## config.mk

```make
export PLATFORM = ihp-sg13g2
export DESIGN_NAME = mbist_march_ctrl
export DESIGN_NICKNAME = d
export VERILOG_FILES = /design/src/rtl/mbist_pkg.sv /design/src/rtl/mbist_cmp_pipe.sv /design/src/rtl/mbist_march_ctrl.sv
export SDC_FILE = /design/constraint.sdc
export NUM_CORES = 1
export LEC_CHECK = 0
export CAP_MARGIN = 20
export CORE_ASPECT_RATIO = 1.25
export CORE_UTILIZATION = 44
export DETAILED_ROUTE_END_ITERATION = 6
export DONT_BUFFER_PORTS = 1
export PLACE_DENSITY = 0.67
export RECOVER_POWER = 100
export SYNTH_ARGS = -nofsm -noshare
export SYNTH_HDL_FRONTEND = slang
export SYNTH_SLANG_ARGS = --single-unit
```

## constraint.sdc

```tcl
create_clock -name clk -period 1.5 [get_ports clk]
set_input_delay 0.225 -clock clk [delete_from_list [all_inputs] [get_ports clk]]
set_output_delay 0.225 -clock clk [all_outputs]
set_load 0.005 [all_outputs]
```

## src/rtl/mbist_pkg.sv

```systemverilog
// rtl/mbist_pkg.sv - shared state encoding and March C- element table for the BIST sequencer.
package mbist_pkg;

    typedef enum logic [1:0] {
        IDLE  = 2'd0,
        RUN   = 2'd1,
        DRAIN = 2'd2,
        DONE  = 2'd3
    } state_t;

    localparam int NUM_ELEM = 6;
    localparam int FAIL_COUNT_WIDTH = 16;

    // *_one selects ~BACKGROUND; a single-op element only uses the op0 fields.
    typedef struct packed {
        logic down;
        logic two_ops;
        logic op0_wr;
        logic op0_one;
        logic op1_wr;
        logic op1_one;
    } march_elem_t;

    function automatic march_elem_t march_elem(input logic [2:0] idx);
        march_elem_t e;
        case (idx)
            3'd0:    e = '{down: 1'b0, two_ops: 1'b0, op0_wr: 1'b1, op0_one: 1'b0, op1_wr: 1'b0, op1_one: 1'b0};
            3'd1:    e = '{down: 1'b0, two_ops: 1'b1, op0_wr: 1'b0, op0_one: 1'b0, op1_wr: 1'b1, op1_one: 1'b1};
            3'd2:    e = '{down: 1'b0, two_ops: 1'b1, op0_wr: 1'b0, op0_one: 1'b1, op1_wr: 1'b1, op1_one: 1'b0};
            3'd3:    e = '{down: 1'b1, two_ops: 1'b1, op0_wr: 1'b0, op0_one: 1'b0, op1_wr: 1'b1, op1_one: 1'b1};
            3'd4:    e = '{down: 1'b1, two_ops: 1'b1, op0_wr: 1'b0, op0_one: 1'b1, op1_wr: 1'b1, op1_one: 1'b0};
            default: e = '{down: 1'b0, two_ops: 1'b0, op0_wr: 1'b0, op0_one: 1'b0, op1_wr: 1'b0, op1_one: 1'b0};
        endcase
        return e;
    endfunction

endpackage

```

## src/rtl/mbist_cmp_pipe.sv

```systemverilog
// rtl/mbist_cmp_pipe.sv - two-stage expected-data delay line, comparator and first-fail capture.
module mbist_cmp_pipe
    import mbist_pkg::*;
#(
    parameter int DATA_WIDTH = 8,
    parameter int ADDR_WIDTH = 8
) (
    input  logic                        clk,
    input  logic                        rst_n,
    input  logic                        clear,
    input  logic                        push_valid,
    input  logic [DATA_WIDTH-1:0]       push_exp,
    input  logic [ADDR_WIDTH-1:0]       push_addr,
    input  logic [2:0]                  push_elem,
    input  logic [DATA_WIDTH-1:0]       rdata,
    output logic [FAIL_COUNT_WIDTH-1:0] fail_count,
    output logic [ADDR_WIDTH-1:0]       fail_addr,
    output logic [2:0]                  fail_elem,
    output logic [DATA_WIDTH-1:0]       fail_exp,
    output logic [DATA_WIDTH-1:0]       fail_obs
);

    localparam logic [FAIL_COUNT_WIDTH-1:0] COUNT_MAX = '1;

    logic                        s1_valid_q, s1_valid_d, s2_valid_q, s2_valid_d;
    logic [DATA_WIDTH-1:0]       s1_exp_q, s1_exp_d, s2_exp_q, s2_exp_d;
    logic [ADDR_WIDTH-1:0]       s1_addr_q, s1_addr_d, s2_addr_q, s2_addr_d;
    logic [2:0]                  s1_elem_q, s1_elem_d, s2_elem_q, s2_elem_d;
    logic [FAIL_COUNT_WIDTH-1:0] count_q, count_d;
    logic [ADDR_WIDTH-1:0]       faddr_q, faddr_d;
    logic [2:0]                  felem_q, felem_d;
    logic [DATA_WIDTH-1:0]       fexp_q, fexp_d, fobs_q, fobs_d;
    logic                        mismatch;

    always_comb begin
        s1_valid_d = push_valid;
        s1_exp_d   = push_exp;
        s1_addr_d  = push_addr;
        s1_elem_d  = push_elem;
        s2_valid_d = s1_valid_q;
        s2_exp_d   = s1_exp_q;
        s2_addr_d  = s1_addr_q;
        s2_elem_d  = s1_elem_q;
        count_d    = count_q;
        faddr_d    = faddr_q;
        felem_d    = felem_q;
        fexp_d     = fexp_q;
        fobs_d     = fobs_q;
        mismatch   = s2_valid_q && (rdata != s2_exp_q);

        if (mismatch) begin
            if (count_q == '0) begin
                faddr_d = s2_addr_q;
                felem_d = s2_elem_q;
                fexp_d  = s2_exp_q;
                fobs_d  = rdata;
            end
            if (count_q != COUNT_MAX) begin
                count_d = count_q + 1'b1;
            end
        end

        if (clear) begin
            s1_valid_d = 1'b0;
            s2_valid_d = 1'b0;
            count_d    = '0;
            faddr_d    = '0;
            felem_d    = '0;
            fexp_d     = '0;
            fobs_d     = '0;
        end
    end

    always_ff @(posedge clk or negedge rst_n) begin
        if (!rst_n) begin
            s1_valid_q <= 1'b0;
            s1_exp_q   <= '0;
            s1_addr_q  <= '0;
            s1_elem_q  <= '0;
            s2_valid_q <= 1'b0;
            s2_exp_q   <= '0;
            s2_addr_q  <= '0;
            s2_elem_q  <= '0;
            count_q    <= '0;
            faddr_q    <= '0;
            felem_q    <= '0;
            fexp_q     <= '0;
            fobs_q     <= '0;
        end else begin
            s1_valid_q <= s1_valid_d;
            s1_exp_q   <= s1_exp_d;
            s1_addr_q  <= s1_addr_d;
            s1_elem_q  <= s1_elem_d;
            s2_valid_q <= s2_valid_d;
            s2_exp_q   <= s2_exp_d;
            s2_addr_q  <= s2_addr_d;
            s2_elem_q  <= s2_elem_d;
            count_q    <= count_d;
            faddr_q    <= faddr_d;
            felem_q    <= felem_d;
            fexp_q     <= fexp_d;
            fobs_q     <= fobs_d;
        end
    end

    assign fail_count = count_q;
    assign fail_addr  = faddr_q;
    assign fail_elem  = felem_q;
    assign fail_exp   = fexp_q;
    assign fail_obs   = fobs_q;

endmodule

```

## src/rtl/mbist_march_ctrl.sv

```systemverilog
// rtl/mbist_march_ctrl.sv - March C- sequencer: FSM, element/op/address counters, wdata look-ahead.
module mbist_march_ctrl
    import mbist_pkg::*;
#(
    parameter int                    DATA_WIDTH = 8,
    parameter int                    ADDR_WIDTH = 8,
    parameter int                    CAPACITY   = 255,
    parameter logic [DATA_WIDTH-1:0] BACKGROUND = {DATA_WIDTH{1'b0}}
) (
    input  logic                  clk,
    input  logic                  rst_n,
    input  logic                  start,
    output logic                  busy,
    output logic                  done,
    output logic                  pass,
    output logic [15:0]           fail_count,
    output logic [ADDR_WIDTH-1:0] fail_addr,
    output logic [2:0]            fail_elem,
    output logic [DATA_WIDTH-1:0] fail_exp,
    output logic [DATA_WIDTH-1:0] fail_obs,
    output logic                  mem_write_read,
    output logic [ADDR_WIDTH-1:0] mem_address,
    output logic [DATA_WIDTH-1:0] mem_wdata,
    input  logic [DATA_WIDTH-1:0] mem_rdata
);

    localparam logic [DATA_WIDTH-1:0] ZERO_DATA = BACKGROUND;
    localparam logic [DATA_WIDTH-1:0] ONE_DATA  = ~BACKGROUND;
    localparam logic [ADDR_WIDTH-1:0] LAST_ADDR = ADDR_WIDTH'(CAPACITY);
    localparam logic [ADDR_WIDTH-1:0] ADDR_ONE  = ADDR_WIDTH'(1);
    localparam logic [2:0]            LAST_ELEM = 3'(NUM_ELEM - 1);

    state_t                state_q, state_d;
    logic [2:0]            elem_q, elem_d;
    logic                  op_q, op_d;
    logic [ADDR_WIDTH-1:0] addr_q, addr_d;
    logic                  exh_q, exh_d;
    logic                  drain_q, drain_d;
    logic                  wr_q, wr_d;
    logic [ADDR_WIDTH-1:0] address_q, address_d;
    logic [DATA_WIDTH-1:0] wdata_q, wdata_d;
    logic                  cmp_valid_q, cmp_valid_d;
    logic [DATA_WIDTH-1:0] cmp_exp_q, cmp_exp_d;
    logic [2:0]            cmp_elem_q, cmp_elem_d;
    logic                  busy_q, busy_d;
    logic                  done_q, done_d;

    march_elem_t           cur_e, nx_e;
    logic                  cur_wr, cur_one, nx_wr, nx_one;
    logic [2:0]            nx_elem;
    logic                  nx_op;
    logic [ADDR_WIDTH-1:0] nx_addr;
    logic                  nx_exh;
    logic                  accept, issue;

    // The counters always hold the op to be issued next, so wdata can be loaded from their successor.
    always_comb begin
        cur_e   = march_elem(elem_q);
        cur_wr  = op_q ? cur_e.op1_wr  : cur_e.op0_wr;
        cur_one = op_q ? cur_e.op1_one : cur_e.op0_one;
        nx_elem = elem_q;
        nx_op   = op_q;
        nx_addr = addr_q;
        nx_exh  = 1'b0;
        if (cur_e.two_ops && !op_q) begin
            nx_op = 1'b1;
        end else begin
            nx_op = 1'b0;
            if (cur_e.down ? (addr_q == '0) : (addr_q == LAST_ADDR)) begin
                if (elem_q == LAST_ELEM) begin
                    nx_elem = '0;
                    nx_addr = '0;
                    nx_exh  = 1'b1;
                end else begin
                    nx_elem = elem_q + 3'd1;
                    nx_addr = march_elem(elem_q + 3'd1).down ? LAST_ADDR : '0;
                end
            end else begin
                nx_addr = cur_e.down ? (addr_q - ADDR_ONE) : (addr_q + ADDR_ONE);
            end
        end
        nx_e   = march_elem(nx_elem);
        nx_wr  = nx_op ? nx_e.op1_wr  : nx_e.op0_wr;
        nx_one = nx_op ? nx_e.op1_one : nx_e.op0_one;
    end

    always_comb begin
        state_d     = state_q;
        elem_d      = elem_q;
        op_d        = op_q;
        addr_d      = addr_q;
        exh_d       = exh_q;
        drain_d     = drain_q;
        wr_d        = wr_q;
        address_d   = address_q;
        wdata_d     = wdata_q;
        cmp_valid_d = 1'b0;
        cmp_exp_d   = cmp_exp_q;
        cmp_elem_d  = cmp_elem_q;
        accept      = 1'b0;
        issue       = 1'b0;

        case (state_q)
            IDLE, DONE: begin
                if (start) begin
                    accept  = 1'b1;
                    issue   = 1'b1;
                    state_d = RUN;
                end
            end
            RUN: begin
                if (exh_q) begin
                    state_d = DRAIN;
                    exh_d   = 1'b0;
                    drain_d = 1'b0;
                    wr_d    = 1'b0;
                end else begin
                    issue = 1'b1;
                end
            end
            DRAIN: begin
                wr_d = 1'b0;
                if (drain_q) begin
                    state_d = DONE;
                    wdata_d = BACKGROUND;
                end else begin
                    drain_d = 1'b1;
                end
            end
            default: state_d = IDLE;
        endcase

        if (issue) begin
            wr_d        = cur_wr;
            address_d   = addr_q;
            cmp_valid_d = !cur_wr;
            cmp_exp_d   = cur_one ? ONE_DATA : ZERO_DATA;
            cmp_elem_d  = elem_q;
            elem_d      = nx_elem;
            op_d        = nx_op;
            addr_d      = nx_addr;
            exh_d       = nx_exh;
            if (nx_wr) begin
                wdata_d = nx_one ? ONE_DATA : ZERO_DATA;
            end
        end

        busy_d = (state_d == RUN) || (state_d == DRAIN);
        done_d = (state_d == DONE);
    end

    always_ff @(posedge clk or negedge rst_n) begin
        if (!rst_n) begin
            state_q     <= IDLE;
            elem_q      <= '0;
            op_q        <= 1'b0;
            addr_q      <= '0;
            exh_q       <= 1'b0;
            drain_q     <= 1'b0;
            wr_q        <= 1'b0;
            address_q   <= '0;
            wdata_q     <= BACKGROUND;
            cmp_valid_q <= 1'b0;
            cmp_exp_q   <= '0;
            cmp_elem_q  <= '0;
            busy_q      <= 1'b0;
            done_q      <= 1'b0;
        end else begin
            state_q     <= state_d;
            elem_q      <= elem_d;
            op_q        <= op_d;
            addr_q      <= addr_d;
            exh_q       <= exh_d;
            drain_q     <= drain_d;
            wr_q        <= wr_d;
            address_q   <= address_d;
            wdata_q     <= wdata_d;
            cmp_valid_q <= cmp_valid_d;
            cmp_exp_q   <= cmp_exp_d;
            cmp_elem_q  <= cmp_elem_d;
            busy_q      <= busy_d;
            done_q      <= done_d;
        end
    end

    // The issued read's fields form the head of the delay line; rdata lines up two stages later.
    mbist_cmp_pipe #(
        .DATA_WIDTH (DATA_WIDTH),
        .ADDR_WIDTH (ADDR_WIDTH)
    ) u_cmp (
        .clk        (clk),
        .rst_n      (rst_n),
        .clear      (accept),
        .push_valid (cmp_valid_q),
        .push_exp   (cmp_exp_q),
        .push_addr  (address_q),
        .push_elem  (cmp_elem_q),
        .rdata      (mem_rdata),
        .fail_count (fail_count),
        .fail_addr  (fail_addr),
        .fail_elem  (fail_elem),
        .fail_exp   (fail_exp),
        .fail_obs   (fail_obs)
    );

    assign busy           = busy_q;
    assign done           = done_q;
    assign pass           = done_q && (fail_count == '0);
    assign mem_write_read = wr_q;
    assign mem_address    = address_q;
    assign mem_wdata      = wdata_q;

endmodule
```

==> flow_summary_export.csv, run 1 <==
group,metric,value,unit
sta,max_slew.worst_pin.slew,329,ps
cells_and_area,post-route-util,0.488,
detailed_routing,drc_errors,0,
floorplan,start_util,0.447,
clock_tree,cts_root_buf,"buf_8",
synth,ys_warn_count,1,
detailed_routing,vias_per_cell,6.92,
clock_tree,path_clk_slew,30,ps
synth,synth_cell_types,35,
sta,post-route-period-util,0.918,
placed_design,gp_congestion,0.465,
global_route,grt_max_degree,103,
cells_and_area,fin_nets,481,
run_status,status,"finished, violations left",
clock_tree,cts_setup_buffers,0,
detailed_routing,routed_wl,14000,µm
global_route,grt_pass1_wl,22500,µm
floorplan,ios,74,
clock_tree,clkSinkCount,102,
clock_tree,cts_resized,0,
sta,rsz0062_at_grt,"false",
detailed_routing,wl_per_cell,29.3,µm
detailed_routing,first_pass_iters,4,
floorplan,die_y,192,µm
sta,hold_violations,0,
sta,slew_headroom,0.869,
synth,synthCells,444,
global_route,grt_antenna_before_repair,0,
synth,synth.cell_area,8670,µm²
setup_path,crit_arrival,1530,ps
setup_path,cp.required,1650,ps
clock_tree,cts_tree,"built",
sta,setup_tns,0,ps
clock_tree,numCtsBuffers,17,
cells_and_area,area_growth_syn_to_layout,9.25,%
pwr,p_per_area,1090,nW/µm²
global_route,track_usage,0.0641,
setup_path,crit_top_cell,"buf_1",
setup_path,slowest_stage,"dfrbpq_1",
cells_and_area,diodes,0,
sta,drv_fanout,1,
cells_and_area,drive_gt1_frac,0.0628,
sta,clock-skew-final,5.32,ps
detailed_routing,ant_nets,0,
cells_and_area,nFillCells,1049,
setup_path,crit_path_end_kind,"register",
placed_design,portBuffers,0,
clock_tree,clock_path_buffers,2,
floorplan,die_w,161,µm
synth,synth_area_leaders,"dfrbpq_1 58%, mux2_1 7.9%, nor2b_1 3.6%",
setup_path,crit_fanout,7,
clock_tree,htree_num_levels,4,
floorplan,num_rows,41,
floorplan,tap_cells,0,
synth,synth_top_area_share,0.576,
min_path,holdCritPathClass,"input port to asynchronous set/reset pin",
global_route,grt_overflow_total,0,
sta,drv_slew,0,
synth,synth_seq_cells,102,
synth,synth_flop_cell,"dfrbpq_1",
sta,fmax,0.726,GHz
sta,min_period,1380,ps
sta,setup_viol,0,
run_status,violations,"fanout limit",
setup_path,slowest_delay,250,ps
setup_path,critPathLaunchType,"register",
detailed_routing,num_vias,3307,
synth,synth.avg_cell_area,19.5,µm²
placed_design,hpwl,10400,µm
clock_tree,ctsHoldBuffers,0,
sta,hold-worst-slack,32.9,ps
clock_tree,clk_latency,300,ps
floorplan,core_area,19400,µm²
synth,synth_top_area_cell,"dfrbpq_1",
pwr,ir_drop,12.0,mV
synth,postSynthNetCount,455,
pwr,p_leak,687,nW
global_route,grt_pass1_vias,3311,
run,max_cap_violations,0,
setup_path,crit_path_cell_trace,"buf_1 > nand3b_1 > o21ai_1 > buf_1 > a22oi_1 > nand2b_1 > a221oi_1",
setup_path,crit_type,"register to register",
synth,yosysSeqAreaShare,0.576,
floorplan,dieArea,30800,µm²
detailed_routing,drtIter0Drc,300,
==> cell type report <==
cell class / count / area, µm² / share of cell area
inverters: 15 / 83.5 / 0.00881
clock buffers: 17 / 749 / 0.0791
multi-input cells: 285 / 3210 / 0.339
flip-flops and latches: 102 / 5000 / 0.527
clock inverters: 10 / 54.4 / 0.00574
repair buffers: 49 / 379 / 0.0400
==> per-layer routing <==
metal   wire length (µm)  GRT usage  up-vias
Metal1                 -          -     1710
Metal4               370          0        0
Metal5                 0          0        -
Metal3              5370     0.0876       85
Metal2              8270      0.180     1512
==> registers in the layout, summed over array words and instances (netlist names), 8 cells and up <==
| name | flops |
|---|---|
| addr_q | 8 |
| mem_address | 8 |
| mem_wdata | 8 |
| u_cmp.fail_addr | 8 |
| u_cmp.fail_count | 16 |
| u_cmp.fail_obs | 8 |
| u_cmp.s1_addr_q | 8 |
| u_cmp.s2_addr_q | 8 |
==> cells in the mapped netlist, drive strengths merged (7+ instances only) <==
master,number
a21oi,14
and2,13
buf,42
a221oi,9
nand2,17
nor2b,34
nor2,24
inv,15
o21ai,25
nand4,16
nor3,10
a21o,18
and4,7
nor4,13
nand3,14
mux2,38
dfrbpq,102
==> power breakdown <==
group	total, W	internal [W]	switching, W
Clock	0.00240	0.00162	0.000788
Combinational	0.00220	0.00112	0.00109
Sequential	0.00568	0.00518	0.000496
Total	0.0103	0.00791	0.00237
==> placed cells by master (no fill, tap or decap), types with 14 or more instances in the layout <==
cell	instances
a21o_1	18
a21oi_1	14
buf_1	45
buf_16	16
dfrbpq_1	102
inv_1	24
mux2_1	38
nand2_1	16
nand3_1	14
nand4_1	16
nor2_1	23
nor2b_1	34
o21ai_1	25
==> cell families (layout without fill, tap and decap cells) <==
family,after synthesis,in the layout,synth area share
AO/OA/AOI/OAI,70,70,0.0872
XOR/XNOR,3,3,0.00502
flip-flops,102,102,0.576
buffers and inverters,57,91,0.0546
AND/OR/NAND/NOR,174,174,0.197
multiplexers,38,38,0.0795
==> final timing paths <==
check	startpoint	end	slack, ps	cells after the start
hold / removal	rst_n	mem_wdata[5]	30	0
hold reg to reg	u_cmp.s1_addr_q[1]	u_cmp.s2_addr_q[1]	190	0
max in group asynchronous	rst_n	cmp_elem_q[1]	1380	0
min in group clk	start	mem_write_read	120	2
setup / recovery	elem_q[1]	addr_q[5]	120	7
setup reg to reg	elem_q[1]	addr_q[5]	120	7
==> through the flow <==
| step | total power (W) | std cells | area (µm²) | setup slack [ps] |
|---|---|---|---|---|
| 6_report | 0.0103 | 478 | 9470 | 122 |
| 5_1_grt | 0.0108 | 478 | 9470 | 3.49 |
| 4_1_cts | 0.0104 | 478 | 9470 | 72.9 |
| 3_5_place_dp | 0.00795 | 451 | 8670 | 86.5 |
| 3_3_place_gp | 0.00785 | 451 | 8670 | 148 |
| 2_1_floorplan | 0.00738 | 444 | 8670 | 259 |
==> critical path, delay by kind of cell (launching register included) <==
family,cells,cell delay [ps]
AO/OA/AOI/OAI,3,390
buffers and inverters,2,350
flip-flops,1,250
AND/OR/NAND/NOR,2,230
No activity file was read; power rests on OpenSTA's default activity.
==> run 2, diff against run 1 <==
==> constraint.sdc (replaced) <==
create_clock -name clk -period 1.5 [get_ports clk]
set_input_delay 0 -clock clk [delete_from_list [all_inputs] [get_ports clk]]
set_output_delay 0 -clock clk [all_outputs]
set_load 0.005 [all_outputs]
==> run 2 against run 1 <==
  * The flow still finishes with violations (fanout limit)
  * Non-clock buffer count rose by 8
  * Via count rose by 1.5%
  * Clock power barely moved
  * Critical endpoint is now elem_q[1]
==> flow_summary_export.csv, run 2 (same netlist as run 1, synthesis figures left out) <==
group,metric,value,unit
setup_path,critPathLaunchType,"input port",
global_route,grt_max_degree,103,
global_route,grt_antenna_before_repair,0,
setup_path,crit_path_end_kind,"asynchronous set/reset pin",
floorplan,die_y,192,µm
pwr,p_per_area,1070,nW/µm²
detailed_routing,routed_wl,14300,µm
pwr,swShare,0.233,
min_path,holdCritPathClass,"input port to register",
setup_path,crit_fanout,63,
setup_path,crit_end,"elem_q[1]",
cells_and_area,drive_gt1_frac,0.0658,
detailed_routing,wl_per_cell,29.4,µm
clock_tree,htree_num_levels,4,
detailed_routing,first_pass_iters,5,
run,max_cap_violations,0,
setup_path,crit_arrival,1490,ps
pwr,ir_drop,12.6,mV
pwr,p_total,0.0103,W
placed_design,gp_congestion,0.464,
floorplan,start_util,0.447,
cells_and_area,diodes,0,
cells_and_area,nFillCells,1055,
pwr,p_int,0.00794,W
setup_path,rrSetupSlack,90,ps
pwr,p_sw,0.00241,W
clock_tree,numCtsBuffers,17,
sta,max_slew.worst_pin.slew,849,ps
detailed_routing,drtIter0Drc,256,
setup_path,critPathLaunch,"rst_n",
cells_and_area,layout_commonest_cell,"dfrbpq_1",
clock_tree,clk_latency,290,ps
placed_design,place_area,8640,µm²
pwr,p_leak,677,nW
floorplan,ios,74,
sta,slew_headroom,0.661,
run_status,status,"finished, violations left",
setup_path,crit_type,"input port to asynchronous set/reset pin",
sta,hold_violations,0,
sta,setup_tns,0,ps
global_route,grt_pass1_wl,22200,µm
sta,drv_fanout,3,
min_path,hold_path_depth,3,
min_path,worstHoldStart,"start",
sta,drv_slew,0,
sta,clock-skew-final,7.23,ps
cells_and_area,final_cell_mix,"102 x dfrbpq_1, 40 x buf_1, 38 x mux2_1",
cells_and_area,final_area,9640,µm²
sta,fmax,0.708,GHz
clock_tree,cts_root_buf,"buf_8",
clock_tree,clkSinkCount,102,
pwr,pwr-share-seq,0.547,
pwr,combPwrFrac,0.222,
sta,rsz0062_at_grt,"false",
setup_path,timing.rr.end,"u_cmp.fail_obs[0]",
floorplan,num_rows,41,
detailed_routing,vias_per_cell,6.91,
detailed_routing,num_vias,3358,
detailed_routing,drc_errors,0,
placed_design,hpwl,10300,µm
global_route,grt_pass1_vias,3215,
detailed_routing,ant_nets,0,
clock_tree,path_clk_slew,30,ps
sta,setup_viol,0,
floorplan,die_w,161,µm
run_status,violations,"fanout limit",
cells_and_area,largest_reg_flops,16,
global_route,track_usage,0.0634,
floorplan,tap_cells,0,
placed_design,portBuffers,0,
clock_tree,clock_path_buffers,2,
sta,post-route-period-util,0.942,
floorplan,dieArea,30800,µm²
cells_and_area,area_growth_syn_to_layout,11.1,%
global_route,grt_overflow_total,0,
setup_path,worstRegToRegCells,7,
setup_path,cp.required,1590,ps
cells_and_area,fin_nets,489,
setup_path,worstReg2RegStart,"u_cmp.fail_count[11]",
pwr,pwr-share-clk,0.231,
floorplan,core_area,19400,µm²
clock_tree,cts_tree,"built",
sta,min_period,1410,ps
-- run 2: changes by cell type in the layout (fill, tap and decap cells not counted), sizes merged --
cell | before | now
dlygate4sd3 | 0 | 10
buf | 66 | 64
-- run 2: worst max-delay path, cell delays in order --
cell and delay [ps]:
dlygate4sd3_1 350, buf_2 630, buf_4 500
-- run 2: worst min path at each step --
stage | to | slack, ps
2_1_floorplan | addr_q[0] | 100
3_3_place_gp | mem_wdata[0] | 130
3_5_place_dp | mem_wdata[2] | 130
4_1_cts | mem_wdata[2] | -180
5_1_grt | u_cmp.fail_count[6] | 100
6_report | u_cmp.fail_count[7] | 100
-- run 2: cell type report --
cell class	instances	area, µm²	area share
clock buffers	17	749	0.0778
clock inverters	10	54.4	0.00565
inverters	15	81.6	0.00847
multi-input cells	285	3210	0.333
flip-flops and latches	102	5000	0.519
repair buffers	57	543	0.0563
-- run 2: power groups by stage --
stage	clock (W)	sequential (W)	combinational (W)
floorplan	0	0.00547	0.00191
global placement	0	0.00570	0.00216
detailed placement	0	0.00572	0.00226
CTS	0.00244	0.00569	0.00227
global route	0.00255	0.00578	0.00255
finish	0.00239	0.00566	0.00229
-- run 2: per-layer routing --
metal | track usage | routed length (µm) | part of all wire
Metal2 | 0.182 | 8520 | 0.60
Metal3 | 0.0839 | 5310 | 0.37
Metal4 | 0 | 442 | 0.031
Metal5 | 0 | 0 | 0
-- run 2: per-stage QoR --
step	worst slack (ps)	util	hold slack, ps	std cells
floorplan	259	-	97.0	444
global placement	58.2	0.445	132	447
detailed placement	36.2	0.445	133	447
CTS	22.7	0.494	-184	483
global route	17.6	0.496	103	486
finish	87.1	0.496	99.9	486
-- run 2: timing repair --
action,in CTS,in global routing
resized for setup,0,1
setup buffers,0,0
endpoints found under the hold margin,115,40
hold buffers,9,3
endpoints found under the setup margin,0,16
